$ cat src/rtl/avalon_st_arb_pkg.sv
// Shared types and sizing helpers for the Avalon-ST packet arbiter.
// The FSM state enum lives here so the top level and any future
// observers agree on the encoding.
package avalon_st_arb_pkg;

  // Arbitration FSM: IDLE picks a requester, XFER streams its packet.
  typedef enum logic {
    IDLE = 1'b0,
    XFER = 1'b1
  } arb_state_e;

  // Width of an Avalon-ST empty field for a given beat width.
  // A one-byte beat would need zero bits, so it is clamped to one.
  function automatic int emptyWidth(input int dataWidth);
    return (dataWidth / 8 > 1) ? $clog2(dataWidth / 8) : 1;
  endfunction

  // Width needed to index one of numPorts requesters.
  function automatic int portIdxWidth(input int numPorts);
    return (numPorts > 1) ? $clog2(numPorts) : 1;
  endfunction

endpackage

$ cat src/rtl/avalon_st_pkt_arbiter_rr_arbiter.sv
// Combinational round-robin picker: returns the first asserted request
// at or after ptr_i, wrapping modulo NUM_PORTS.
module rr_arbiter #(
  parameter int NUM_PORTS = 4,
  parameter int IDX_WIDTH = 2
) (
  input  logic [NUM_PORTS-1:0] req_i,
  input  logic [IDX_WIDTH-1:0] ptr_i,
  output logic [IDX_WIDTH-1:0] gnt_idx_o,
  output logic                 gnt_valid_o
);

  logic [IDX_WIDTH:0] candIdx;

  // Walk the ports starting at ptr_i; ptr_i and the offset are both below
  // NUM_PORTS, so one conditional subtraction is enough to wrap.
  always_comb begin
    gnt_idx_o   = '0;
    gnt_valid_o = 1'b0;
    candIdx     = '0;
    for (int i = 0; i < NUM_PORTS; i++) begin
      candIdx = {1'b0, ptr_i} + (IDX_WIDTH + 1)'(i);
      if (candIdx >= (IDX_WIDTH + 1)'(NUM_PORTS)) begin
        candIdx = candIdx - (IDX_WIDTH + 1)'(NUM_PORTS);
      end
      if (!gnt_valid_o && req_i[candIdx[IDX_WIDTH-1:0]]) begin
        gnt_valid_o = 1'b1;
        gnt_idx_o   = candIdx[IDX_WIDTH-1:0];
      end
    end
  end

endmodule

$ cat src/rtl/avalon_st_pkt_arbiter.sv
// Packet-granular round-robin arbiter merging NUM_PORTS Avalon-ST sources
// onto one sink through a single registered output stage. A grant is held
// from sop to eop so packets never interleave; the port that just finished
// drops to lowest priority.
// Optional feature macro: AVST_ARB_SOP_CHECK_EN -- when defined, only
// sop beats may win arbitration, stray non-sop beats seen while idle are
// drained and dropped, and the sticky sop_err output reports it.
module avalon_st_pkt_arbiter
  import avalon_st_arb_pkg::*;
#(
  parameter  int DATA_WIDTH  = 128,
  parameter  int NUM_PORTS   = 4,
  parameter  int EMPTY_WIDTH = emptyWidth(DATA_WIDTH),
  localparam int CH_WIDTH    = portIdxWidth(NUM_PORTS)
) (
  input  logic                                  clk,
  input  logic                                  rst,
  input  logic [NUM_PORTS-1:0][DATA_WIDTH-1:0]  in_data,
  input  logic [NUM_PORTS-1:0]                  in_valid,
  output logic [NUM_PORTS-1:0]                  in_ready,
  input  logic [NUM_PORTS-1:0][EMPTY_WIDTH-1:0] in_empty,
  input  logic [NUM_PORTS-1:0]                  in_sop,
  input  logic [NUM_PORTS-1:0]                  in_eop,
  output logic [DATA_WIDTH-1:0]                 out_data,
  output logic                                  out_valid,
  input  logic                                  out_ready,
  output logic [EMPTY_WIDTH-1:0]                out_empty,
  output logic                                  out_sop,
  output logic                                  out_eop,
  output logic [CH_WIDTH-1:0]                   out_channel
`ifdef AVST_ARB_SOP_CHECK_EN
  ,
  output logic                                  sop_err
`endif
);

  arb_state_e           state_q;
  logic [CH_WIDTH-1:0]  ptr_q;
  logic [CH_WIDTH-1:0]  gnt_q;

  logic [DATA_WIDTH-1:0]  outData_q;
  logic                   outValid_q;
  logic [EMPTY_WIDTH-1:0] outEmpty_q;
  logic                   outSop_q;
  logic                   outEop_q;
  logic [CH_WIDTH-1:0]    outChannel_q;

  logic [NUM_PORTS-1:0] eligible;
  logic                 reqValid;
  logic [CH_WIDTH-1:0]  reqIdx;
  logic [CH_WIDTH-1:0]  nextPtr;
  logic                 outFree;
  logic                 accept;

`ifdef AVST_ARB_SOP_CHECK_EN
  logic [NUM_PORTS-1:0] dropMask;
  logic                 sopErr_q;

  // Only packet starts may compete; anything else seen while idle is junk
  // left over from a broken packet and gets flushed.
  always_comb begin
    eligible = in_valid & in_sop;
    dropMask = in_valid & ~in_sop;
  end
`else
  // Any valid source may compete; packet framing is trusted.
  always_comb begin
    eligible = in_valid;
  end
`endif

  rr_arbiter #(
    .NUM_PORTS (NUM_PORTS),
    .IDX_WIDTH (CH_WIDTH)
  ) u_rr_arbiter (
    .req_i       (eligible),
    .ptr_i       (ptr_q),
    .gnt_idx_o   (reqIdx),
    .gnt_valid_o (reqValid)
  );

  // The output stage can take a beat when empty or when draining this cycle;
  // the port after the current grant becomes the new highest priority.
  always_comb begin
    outFree = !outValid_q || out_ready;
    accept  = (state_q == XFER) && in_valid[gnt_q] && outFree;
    nextPtr = (gnt_q == CH_WIDTH'(NUM_PORTS - 1)) ? '0 : gnt_q + CH_WIDTH'(1);
  end

  // Only the granted port sees ready while streaming; idle cycles accept
  // nothing except beats being flushed by the sop check.
  always_comb begin
    in_ready = '0;
    if (state_q == XFER) begin
      in_ready[gnt_q] = outFree;
    end
`ifdef AVST_ARB_SOP_CHECK_EN
    else begin
      in_ready = dropMask;
    end
`endif
  end

  // Arbitration FSM: latch the winner in IDLE, hold it until its eop beat.
  always_ff @(posedge clk or posedge rst) begin
    if (rst) begin
      state_q <= IDLE;
      ptr_q   <= '0;
      gnt_q   <= '0;
    end else begin
      case (state_q)
        IDLE: begin
          if (reqValid) begin
            gnt_q   <= reqIdx;
            state_q <= XFER;
          end
        end
        XFER: begin
          if (accept && in_eop[gnt_q]) begin
            state_q <= IDLE;
            ptr_q   <= nextPtr;
          end
        end
        default: state_q <= IDLE;
      endcase
    end
  end

  // Single-entry output stage: load on accept, empty when drained with no
  // refill, otherwise hold every field steady under backpressure.
  always_ff @(posedge clk or posedge rst) begin
    if (rst) begin
      outValid_q   <= 1'b0;
      outData_q    <= '0;
      outEmpty_q   <= '0;
      outSop_q     <= 1'b0;
      outEop_q     <= 1'b0;
      outChannel_q <= '0;
    end else if (accept) begin
      outValid_q   <= 1'b1;
      outData_q    <= in_data[gnt_q];
      outEmpty_q   <= in_empty[gnt_q];
      outSop_q     <= in_sop[gnt_q];
      outEop_q     <= in_eop[gnt_q];
      outChannel_q <= gnt_q;
    end else if (out_ready) begin
      outValid_q <= 1'b0;
    end
  end

`ifdef AVST_ARB_SOP_CHECK_EN
  // Sticky flag recording that at least one stray beat was thrown away.
  always_ff @(posedge clk or posedge rst) begin
    if (rst) begin
      sopErr_q <= 1'b0;
    end else if ((state_q == IDLE) && (|dropMask)) begin
      sopErr_q <= 1'b1;
    end
  end

  assign sop_err = sopErr_q;
`endif

  assign out_data    = outData_q;
  assign out_valid   = outValid_q;
  assign out_empty   = outEmpty_q;
  assign out_sop     = outSop_q;
  assign out_eop     = outEop_q;
  assign out_channel = outChannel_q;

endmodule

$ cat config.mk
export PLATFORM = asap7
export DESIGN_NAME = avalon_st_pkt_arbiter
export DESIGN_NICKNAME = d
export VERILOG_FILES = /design/src/rtl/avalon_st_arb_pkg.sv /design/src/rtl/avalon_st_pkt_arbiter_rr_arbiter.sv /design/src/rtl/avalon_st_pkt_arbiter.sv
export SDC_FILE = /design/constraint.sdc
export NUM_CORES = 1
export LEC_CHECK = 0
export ABC_CLOCK_PERIOD_IN_PS = 1035
export BUFFER_PORTS_ARGS = -buffer_cell BUFx4_ASAP7_75t_R
export CORE_AREA = 1.5 1.5 21.9 22.1
export CORNER = WC
export DETAILED_ROUTE_END_ITERATION = 6
export DIE_AREA = 0 0 23.4 23.6
export PLACE_DENSITY = 0.81
export SYNTH_ARGS = -nofsm -noshare
export SYNTH_HDL_FRONTEND = slang
export SYNTH_SLANG_ARGS = --single-unit
$ cat constraint.sdc
# times in ps, capacitances in fF
create_clock -name clk -period 1035 [get_ports clk]
set_input_delay 103.5 -clock clk [delete_from_list [all_inputs] [get_ports clk]]
set_output_delay 103.5 -clock clk [all_outputs]
set_load 0.5 [all_outputs]
==> After elaboration in Yosys (flattened, before gate mapping) <==
Index checks and enable logic that the tools add are counted.
{ "word_totals": {"in_bits": 543, "output_inout_bits": 141, "regBits": 142} }
{ "op_classes": {"muxes": 39, "eq_ne": 1, "n_reduce_logical": 15, "n_lt_le_gt_ge": 10, "n_bitwise": 2, "addsub": 8} }
{ "ops": {"columns": ["op", "n"], "rows": [
  ["128-bit binary-select mux with 2-bit select", 1],
  ["128-bit two-way mux", 1],
  ["2-bit two-way mux", 9],
  ["1-bit two-way mux", 16],
  ["2-bit by 3-bit less-than comparator with 1-bit output (second input constant)", 5],
  ["1-bit binary-select mux with 2-bit select", 7],
  ["3-bit greater-or-equal comparator (second input constant)", 3],
  ["4-bit binary-select mux with 2-bit select", 1],
  ["4-bit two-way mux", 2],
  ["2-bit by 1-bit subtractor with 2-bit output (second input constant)", 4],
  ["1-bit logical AND", 7],
  ["2-bit by 2-bit adder with 3-bit output (second input constant)", 2],
  ["4-bit AND", 1],
  ["1-bit logical NOT", 4],
  ["2-bit AND reduction", 2],
  ["2-bit by 1-bit adder with 3-bit output (second input constant)", 1],
  ["2-bit by 3-bit greater-or-equal comparator with 1-bit output (second input constant)", 1],
  ["2-bit by 1-bit adder with 2-bit output (second input constant)", 1],
  ["1-bit demux with 2-bit select", 1],
  ["2-bit equality test (second input constant)", 1],
  ["2-bit by 1-bit greater-or-equal comparator with 1-bit output (second input constant)", 1],
  ["1-bit one-hot mux with 2 select lines", 1],
  ["2-bit nonzero test", 1],
  ["1-bit logical OR", 1],
  ["1-bit inverter", 1]
]} }

==> Logic depth before layout (Yosys ltp) <==
Gate-level depths: netlist of the first run.
{ "depth": {"word_depth": 16, "depth_mapped": 8} }

==> Cells and area by module <==
A second synthesis of the first run with hierarchy kept.
{ "hier_totals": {"hier_cells": 1521, "hier_area_um2": 163.938} }
{ "modules_own_cells": {"columns": ["module", "seq_area_each_um2", "cells_per_inst", "instances", "area_per_inst_um2"], "rows": [
  ["avalon_st_pkt_arbiter", 53.829, 1507, 1, 162.684],
  ["rr_arbiter", 0.000, 14, 1, 1.254]
]} }

==> Least setup slack after synthesis of the first run <==
No wires, ideal clock.
{ "synth_timing": {"path_type": "register -> register", "start": "reg state_q", "end": "reg outData_q[127] (netlist: out_data[127])", "period_less_slack_ps": 429.0, "path_buffers": 3, "slack_ps": 606.0, "t_required_ps": 1023.1, "t_arrival_ps": 417.1, "stages_incl_launch_ff": 9, "setup_ps": 11.9, "path_cell_list": "DFFASRHQNx1 INVx2 OA211x2 AO22x2 BUFx6f BUFx12f BUFx12f OA211x2 AO21x2"} }
{ "synth_via": {"elab_chain_cells": 2} }
{ "synth_rtl": {"columns": ["item", "line", "source"], "rows": [
  ["start: declaration", "avalon_st_pkt_arbiter.sv:37", "arb_state_e state_q;"],
  ["start signal: assignment", "avalon_st_pkt_arbiter.sv:107", "state_q <= IDLE;"],
  ["start signal: assignment", "avalon_st_pkt_arbiter.sv:115", "state_q <= XFER;"],
  ["start signal: assignment", "avalon_st_pkt_arbiter.sv:120", "state_q <= IDLE;"],
  ["1-bit logical AND (2 in series)", "avalon_st_pkt_arbiter.sv:86", "accept = (state_q == XFER) && in_valid[gnt_q] && outFree;"],
  ["end signal: assignment", "avalon_st_pkt_arbiter.sv:141", "outData_q <= in_data[gnt_q];"],
  ["end: declaration", "avalon_st_pkt_arbiter.sv:41", "logic [DATA_WIDTH-1:0] outData_q;"]
]} }
No other way between the ends.
A chain may end at the register's enable or synchronous reset.

==> Worst setup path in the final report of the first run <==
{ "layout_timing": {"start": "reg gnt_q[0]", "end": "reg outData_q[42] (netlist: out_data[42])"} }
{ "layout_via": {"elab_chain_cells": 4, "word_cells_on_any_way": 6} }
{ "layout_rtl": {"columns": ["item", "line", "source"], "rows": [
  ["start: declaration", "avalon_st_pkt_arbiter.sv:39", "logic [CH_WIDTH-1:0] gnt_q;"],
  ["start signal: assignment", "avalon_st_pkt_arbiter.sv:114", "gnt_q <= reqIdx;"],
  ["1-bit binary-select mux with 2-bit select", "avalon_st_pkt_arbiter.sv:86", null],
  ["1-bit two-way mux (implied by the code)", "avalon_st_pkt_arbiter.sv:86", null],
  ["1-bit logical AND (2 in series)", "avalon_st_pkt_arbiter.sv:86", null]
]} }
Several ways; a longest one is shown, not always the timed one. The select of a mux whose other input is x is not followed.

==> flow_summary.toml, run 1 <==
[critical_path]
critPathCaptureType = "register"
rr_worst_depth = 6
cp.required_ps = 1128
r2r-end = "out_data[42]$_DFFE_PP0P_"
worstSetupStartpointType = "register"
r2r_setup_slack_ps = 271
cp.arrival_ps = 858
crit_type = "register to register"
cp_max_fo = 92
r2r-start = "gnt_q[0]$_DFFE_PP0P_"

[clocking]
cts-resized-gates = 0
root_buffer = "BUFx4"
cts_buffers = 17
cts.sinks = 142
postCtsHoldBufs = 0
htreeDepth = 4
cts_tree = "built"
cts_setup_buffers = 0
clock_path_buffers = 2
clkTransAtPathRegs_ps = 24
clk_latency_ps = 127

[synth]
syn_area_per_cell_um2 = 0.1083
yosysUniqueCellTypes = 28
synth_area_um2 = 165.3
yosysWarnings = 1
async_reset_ff_share_pct = 100.0
synth_top_area_cell = "DFFASRHQNx1"
ys.flop_type = "DFFASRHQNx1"
yosys-top-cells-area = "DFFASRHQNx1 (33%), OA211x2 (19%), AO21x1 (12%), INVx1 (11%), AND2x2 (7.4%)"
synth.top_cell.area_share_pct = 32.57
syn_inst = 1526
synth-seq-area-share_pct = 32.57
synth_seq_cells = 142
synthTopCellsByCount = "INVx1 (414), OA211x2 (269), AO21x1 (233)"
synth.most_common_cell = "INVx1"

[global_route]
grt_max_degree = 136
grt_pass1_wl_um = 8795
grt_pass1_vias = 15720
grt_use_total_pct = 12.66
grt_overflow = 0

[power_and_ir_drop]
p_seq_share_pct = 21.4
switchingPower_w = 0.0004075
p_leak_nw = 2828
p_per_area_nw_per_um2 = 4724
irDropWorstVdd_mv = 2.339
p_int_w = 0.0007365
combinationalPowerShare_pct = 68.3
swShare_pct = 35.53
pwr-share-clk_pct = 10.3

[sta]
slew_violations = 0
slew_headroom_pct = 3.403
period_share_pct = 73.86
setup_viol = 0
finalCriticalPeriod_ps = 764.5
tightest_slew_ps = 309.1
holdWs_ps = 20.18
rsz0062_at_grt = "false"
hold_violations = 0
fmax_mhz = 1308
tns_ps = 0
finalClockSkew_ps = 7.650

[die]
start_util_pct = 40.10
io_pins = 684
die_h_um = 23.60
core_um2 = 412.3
die_x_um = 23.40
rows = 75
dieArea_um2 = 552.2

[outcome]
outcome = "completed"

[detailed_routing]
drc = 0
num_vias = 16370
drt_iter0_drc = 482
m2_length_um = 1756
wl_m3_um = 2466
dr.pass1.iters = 4
wl_m4_um = 987
ant_nets = 0
detail_route.wl_per_cell_um = 2.479
wl_um = 6013
viasPerCell = 6.746

[placement]
place_congestion = 0.5960
dp_hpwl_um = 4881
io_buffers = 683

[layout]
drive_above_1_share_pct = 52.24
finalNetCount = 2809
n_antenna_cell = 0
area_delta_synth_final_pct = 46.87
fin_util_pct = 58.89

[worst_hold_path]
worstHoldPathType = "input port to asynchronous set/reset pin"

[run]
drv_cap = 0
==> cell usage in the layout, fill, tap and decap left out, types with 3 or more instances in the layout <==
master,netlist,routed
INVx4,0,4
BUFx4,0,684
AOI22x1,3,3
TIEHIx1,1,142
BUFx3,2,4
AO21x1,233,233
INVx1,414,412
NOR2x1,3,3
BUFx5,0,7
BUFx10,0,18
OR3x1,5,5
DFFASRHQNx1,142,142
AND2x2,140,140
NAND2x1,137,137
BUFx2,111,6
OA211x2,269,269
OA21x2,4,4
AO21x2,40,40
==> through the flow <==
step                      worst slack, ps  cells  total power [W]  cell area [µm²]
final                               270.5   2426         0.001147            242.8
after global routing                289.2   2426         0.001195            242.8
after global placement              335.2   2395         0.001014            237.4
after detailed placement            319.2   2395         0.001023            237.4
after floorplan                     254.0   1667        0.0008343            171.5
after CTS                           311.7   2424         0.001142            242.1
==> critical path, stage by stage, from the launching register on <==
cell	delay [ps]
DFFASRHQNx1	109
BUFx5	85
AND2x2	82
AO21x1	45
AOI22x1	120
BUFx2	141
AO21x1	58
==> layout make-up <==
class	count	area, µm²
Tie cell	142	6.211
Tap cell	150	4.374
Multi-Input combinational cell	848	83.38
Timing Repair Buffer	700	71.95
Sequential cell	142	53.83
Fill cell	2208	169.5
Clock inverter	4	0.3499
Inverter	415	18.25
Clock buffer	25	4.418
==> worst max path at each step <==
stage / start / to / slack, ps / cells past startpoint
detailed placement: gnt_q[0]$_DFFE_PP0P_ / out_data[3]$_DFFE_PP0P_ / 319 / 6
finish: gnt_q[0]$_DFFE_PP0P_ / out_data[42]$_DFFE_PP0P_ / 271 / 6
global placement: gnt_q[0]$_DFFE_PP0P_ / out_data[7]$_DFFE_PP0P_ / 335 / 6
CTS: gnt_q[0]$_DFFE_PP0P_ / in_ready[2] / 312 / 4
floorplan: rst / gnt_q[0]$_DFFE_PP0P_ / 254 / 1
global route: gnt_q[0]$_DFFE_PP0P_ / out_data[42]$_DFFE_PP0P_ / 289 / 6
==> logic make-up (layout without fill, tap and decap cells) <==
group / count (synthesis) / in the layout / synth area share, %
buf+inv: 535 / 1144 / 16.96
compound gates: 557 / 557 / 34.94
flops: 142 / 142 / 32.57
xor+xnor: 1 / 1 / 0.09703
simple gates: 290 / 290 / 15.41
other cells: 1 / 142 / 0.02646
==> power groups by stage <==
stage                     Combinational (W)  Sequential [W]  Clock [W]
final                              0.000784        0.000245   0.000118
after global routing               0.000824        0.000248   0.000124
after CTS                          0.000777        0.000245   0.000119
after detailed placement           0.000775        0.000248          0
after global placement             0.000768        0.000247          0
after floorplan                    0.000588        0.000246          0
==> flip-flops by register name, summed over array words and instances, names as in the netlist <==
name         flops
out_data       128
out_empty        4
gnt_q            2
out_channel      2
ptr_q            2
out_eop          1
out_sop          1
out_valid        1
state_q          1
==> layer usage <==
metal | track usage, % | up-vias
M7 | 0 | -
M6 | 0 | 0
M4 | 8.428 | 487
M5 | 9.443 | 2
M2 | 23.67 | 8235
M3 | 21.95 | 1408
M1 | - | 6234
(Power assumes the default switching activity.)
==> inputs of run 2 (changes only) <==
--- a/config.mk
+++ b/config.mk
@@ -5,7 +5,7 @@
 export SDC_FILE = /design/constraint.sdc
 export NUM_CORES = 1
 export LEC_CHECK = 0
-export ABC_CLOCK_PERIOD_IN_PS = 1035
+export ABC_CLOCK_PERIOD_IN_PS = 720
 export BUFFER_PORTS_ARGS = -buffer_cell BUFx4_ASAP7_75t_R
 export CORE_AREA = 1.5 1.5 21.9 22.1
 export CORNER = WC
==> constraint.sdc (replaced) <==
# times in ps, capacitances in fF
create_clock -name clk -period 720 [get_ports clk]
set_input_delay 72 -clock clk [delete_from_list [all_inputs] [get_ports clk]]
set_output_delay 72 -clock clk [all_outputs]
set_load 0.5 [all_outputs]
==> flow_summary.toml, run 2 (synthesized netlist as in run 1, its figures left out) <==
[global_route]
grt_pass1_wl_um = 8730
grt_pass1_vias = 15580
grt_use_total_pct = 12.59
grt_max_degree = 104
grt_overflow = 0

[critical_path]
cp_max_fo = 65
slowest_delay_ps = 145
worstSetupStartpointType = "register"
cp.arrival_ps = 537
cp.required_ps = 648
path_cells = "INVx4 -> BUFx5 -> NAND2x1 -> INVx1 -> BUFx4"
critPathCaptureType = "output pin"
slowest_stage = "DFFASRHQNx1"
crit_type = "register to output pin"

[detailed_routing]
drc = 0
wl_m4_um = 983
drt_iter0_drc = 412
num_vias = 16620
viasPerCell = 6.831
ant_nets = 0
wl_m3_um = 2466
detail_route.wl_per_cell_um = 2.463
wl_um = 5992
dr.pass1.iters = 6
m2_length_um = 1745
dr.max_layer_used = "M6"

[power_and_ir_drop]
p_per_area_nw_per_um2 = 6811
p_leak_nw = 2837
p_total_w = 0.001658
irDropWorstVdd_mv = 4.057

[sta]
worst_slack_ps = 111.2
setup_viol = 0
tightest_slew_ps = 310.0
rsz0062_at_grt = "false"
tns_ps = 0
fmax_mhz = 1643
period_share_pct = 84.56
hold_violations = 0
finalClockSkew_ps = 6.965
slew_headroom_pct = 3.117
finalCriticalPeriod_ps = 608.8
slew_violations = 0

[clocking]
cts-resized-gates = 0
clk_latency_ps = 126
cts.sinks = 142
clkTransAtPathRegs_ps = 23
root_buffer = "BUFx4"
htreeDepth = 4
cts_buffers = 17
cts_tree = "built"
cts_setup_buffers = 0
clock_path_buffers = 2

[layout]
layout_common_cells = "BUFx4 (684), INVx1 (412), OA211x2 (269)"
fin_util_pct = 59.04
largest_reg_flops = 128
instances_no_fill = 2433
area_delta_synth_final_pct = 47.25
drive_above_1_share_pct = 52.39
final_common_cell = "BUFx4"
n_antenna_cell = 0
finalNetCount = 2813

[die]
die_h_um = 23.60
dieArea_um2 = 552.2
start_util_pct = 40.10
io_pins = 684
die_x_um = 23.40
core_um2 = 412.3
rows = 75

[placement]
place_congestion = 0.6005
io_buffers = 683
dp_cells = 2399
dp_hpwl_um = 4874
post-place-ws_ps = 152.7

[worst_hold_path]
worstHoldPathType = "input port to asynchronous set/reset pin"

[outcome]
outcome = "completed"

[run]
drv_cap = 0
run 2: cell types whose count changed in the layout (fill, tap and decap cells not counted), moves of 2 or more:
cell,before,now
BUFx6f,2,4
BUFx8,2,6
BUFx16f,2,0
BUFx2,6,8
INVx6,0,2
run 2: per-layer routing:
layer | vias up | track usage (%)
M6 | 0 | 0
M3 | 1481 | 21.80
M2 | 8365 | 23.53
M7 | - | 0
M1 | 6245 | -
M4 | 523 | 8.441
M5 | 6 | 9.385
run 2: final timing paths:
path	cells past startpoint	slack [ps]	start	endpoint
hold reg to reg	2	102	out_data[51]$_DFFE_PP0P_	out_data[51]$_DFFE_PP0P_
hold / removal	3	11	rst	out_data[9]$_DFFE_PP0P_
min in group clk	4	28	in_valid[1]	gnt_q[1]$_DFFE_PP0P_
setup reg to reg	6	144	gnt_q[0]$_DFFE_PP0P_	out_data[14]$_DFFE_PP0P_
max in group asynchronous	4	490	rst	out_channel[1]$_DFFE_PP0P_
setup / recovery	5	111	gnt_q[0]$_DFFE_PP0P_	in_ready[3]
run 2: stage by stage:
stage	hold slack [ps]	cell area (µm²)
after floorplan	99.75	171.5
after global placement	101.7	237.8
after detailed placement	101.9	237.8
after CTS	18.12	243.4
after global routing	5.088	243.4
final	11.48	243.4
run 2: timing repair:
item	in CTS	in global routing
hold buffers	2	0
hold endpoints to repair	37	0
setup endpoints to repair	0	0
run 2: where the power goes:
group	switching, W	total [W]	internal, W
Combinational	0.000487	0.00112	0.000630
Clock	0.0000733	0.000185	0.000112
Sequential	0.0000304	0.000354	0.000323
run 2: layout make-up:
cell class	instances	area [µm²]
fill	2190	168.9
multi-input combinational	848	83.38
timing repair buffer	704	71.88
sequential	142	53.83
inverter	415	18.28
tie	142	6.211
clock buffer	26	4.899
tap	150	4.374
clock inverter	6	0.5395
run 2: critical path, delay by kind of cell (launching register included):
kind / cells / cell delay, ps
buffers and inverters: 4 / 189
DFF: 1 / 145
and+or+nand+nor: 1 / 47
==> inputs of run 3 (changes only) <==
--- a/config.mk
+++ b/config.mk
@@ -5,7 +5,7 @@
 export SDC_FILE = /design/constraint.sdc
 export NUM_CORES = 1
 export LEC_CHECK = 0
-export ABC_CLOCK_PERIOD_IN_PS = 720
+export ABC_CLOCK_PERIOD_IN_PS = 619
 export BUFFER_PORTS_ARGS = -buffer_cell BUFx4_ASAP7_75t_R
 export CORE_AREA = 1.5 1.5 21.9 22.1
 export CORNER = WC
==> constraint.sdc (replaced) <==
# times in ps, capacitances in fF
create_clock -name clk -period 619 [get_ports clk]
set_input_delay 61.9 -clock clk [delete_from_list [all_inputs] [get_ports clk]]
set_output_delay 61.9 -clock clk [all_outputs]
set_load 0.5 [all_outputs]
==> flow_summary.toml, run 3 (synthesized netlist as in run 1, its figures left out) <==
[global_route]
grt_max_degree = 149
grt_pass1_vias = 15600
grt_overflow = 0
grt_use_total_pct = 12.59
grt_pass1_wl_um = 8723

[placement]
post-place-ws_ps = 98.64
place_congestion = 0.6071
dp_cells = 2398
dp_hpwl_um = 4873
placed_area_um2 = 238.0
io_buffers = 683

[detailed_routing]
wl_m4_um = 972
dr.pass1.iters = 4
viasPerCell = 6.790
num_vias = 16520
wl_um = 5972
drt_iter0_drc = 489
detail_route.wl_per_cell_um = 2.455
m2_length_um = 1775
ant_nets = 0
wl_m3_um = 2404
drc = 0

[layout]
final_common_cell = "BUFx4"
drive_above_1_share_pct = 52.39
nFillCells = 2198
finalNetCount = 2813
stdcell_area_um2 = 243.5
largest_reg_flops = 128
n_antenna_cell = 0
area_delta_synth_final_pct = 47.31
layout_common_cells = "BUFx4 (684), INVx1 (412), OA211x2 (269)"
fin_util_pct = 59.07
instances_no_fill = 2433

[sta]
fmax_mhz = 1791
finalCriticalPeriod_ps = 558.4
tns_ps = 0
hold_violations = 0
rsz0062_at_grt = "false"
finalClockSkew_ps = 6.688
slew_violations = 16
worst_slack_ps = 60.58
setup_viol = 0
tightest_slew_ps = 323.0
period_share_pct = 90.21
slew_headroom_pct = -0.9305

[clocking]
clock_path_buffers = 2
clk_latency_ps = 126
clkTransAtPathRegs_ps = 22
root_buffer = "BUFx4"
htreeDepth = 4
cts_tree = "built"
cts_buffers = 17
cts.sinks = 142

[power_and_ir_drop]
p_per_area_nw_per_um2 = 7897
p_seq_share_pct = 21.3
irDropWorstVdd_mv = 3.995
p_leak_nw = 2840
combinationalPowerShare_pct = 67.6
swShare_pct = 35.69
switchingPower_w = 0.0006863
pwr-share-clk_pct = 11.1
p_int_w = 0.001234

[die]
die_h_um = 23.60
rows = 75
io_pins = 684
start_util_pct = 40.10
die_x_um = 23.40
dieArea_um2 = 552.2
core_um2 = 412.3

[worst_hold_path]
worstHoldPathType = "input port to register"
min_to = "gnt_q[1]$_DFFE_PP0P_"
min_path_cells = 4
min_from = "in_valid[1]"

[critical_path]
worstSetupStartpointType = "register"
cp_max_fo = 65
cp_num_buf_inv = 3
crit_type = "register to output pin"
rr_worst_depth = 6
crit_start = "gnt_q[0]$_DFFE_PP0P_"
cp.required_ps = 557
slowest_delay_ps = 128
r2r-start = "gnt_q[0]$_DFFE_PP0P_"
r2r_setup_slack_ps = 71
slowest_stage = "DFFASRHQNx1"
cp.arrival_ps = 497
r2r-end = "out_data[21]$_DFFE_PP0P_"
critPathCaptureType = "output pin"
worst_path_dominant_cell_family = "buffers and inverters"
path_cells = "INVx4 -> BUFx5 -> AND2x2 -> BUFx4"

[outcome]
outcome = "finished with violations"
failed_checks = "slew limit"

[run]
drv_cap = 0
[run 3: cell count changes in the layout (fill, tap and decap cells not counted)]
| cell | previous run | this run |
|---|---|---|
| BUFx10 | 18 | 19 |
| INVx3 | 2 | 3 |
| BUFx5 | 7 | 6 |
| INVx4 | 3 | 5 |
| BUFx6f | 4 | 8 |
| BUFx3 | 3 | 1 |
| BUFx8 | 6 | 4 |
| INVx6 | 2 | 1 |
| INVx5 | 1 | 0 |
| BUFx2 | 8 | 7 |
[run 3: worst register-to-register path: stages, from the launching register on]
cell         delay, ps
DFFASRHQNx1        133
AND2x2              55
AO21x1              43
AO22x2              76
BUFx6f              64
OA211x2            133
AO21x1              36
[run 3: final cells by class]
class / instances / area, µm² / share of cell area (%)
clock buffers: 25 / 4.753 / 1.952
clock inverters: 7 / 0.5686 / 0.2335
inverters: 415 / 18.28 / 7.509
multi-input cells: 848 / 83.38 / 34.24
flip-flops and latches: 142 / 53.83 / 22.11
well taps: 150 / 4.374 / 1.796
tie cells: 142 / 6.211 / 2.551
repair buffers: 704 / 72.10 / 29.61
[run 3: metal layers]
layer | up-vias | track usage (%) | share of wire [%]
M1 | 6245 | - | -
M2 | 8323 | 23.52 | 30
M3 | 1427 | 21.61 | 40
M4 | 524 | 8.607 | 16
M5 | 2 | 9.479 | 14
M6 | 0 | 0 | 0
M7 | - | 0 | 0
[run 3: worst max path at each step]
stage,endpoint,slack (ps),cells after the start
4_1_cts,in_ready[1],55,4
6_report,in_ready[1],61,4
3_5_place_dp,out_data[5]$_DFFE_PP0P_,99,7
3_3_place_gp,out_data[40]$_DFFE_PP0P_,103,6
2_1_floorplan,out_data[127]$_DFFE_PP0P_,190,8
5_1_grt,in_ready[3],27,5
[run 3: power groups by stage]
stage | Combinational [W] | Clock [W] | Sequential, W
3_3_place_gp | 0.00128 | 0 | 0.000414
2_1_floorplan | 0.000983 | 0 | 0.000410
6_report | 0.00130 | 0.000213 | 0.000410
5_1_grt | 0.00136 | 0.000223 | 0.000416
4_1_cts | 0.00130 | 0.000215 | 0.000411
3_5_place_dp | 0.00129 | 0 | 0.000416
[run 3: stage by stage]
step | hold slack [ps] | power, W
3_5_place_dp | 101.8 | 0.001710
3_3_place_gp | 101.8 | 0.001698
6_report | 17.48 | 0.001923
5_1_grt | 6.360 | 0.002004
4_1_cts | 9.397 | 0.001926
2_1_floorplan | 92.40 | 0.001393
[run 3: what timing repair did]
item / 4_1_cts / 5_1_grt
hold buffers: 3 / 0
setup buffers: 0 / 0
hold endpoints to repair: 64 / 0
gates resized for setup: 0 / 0
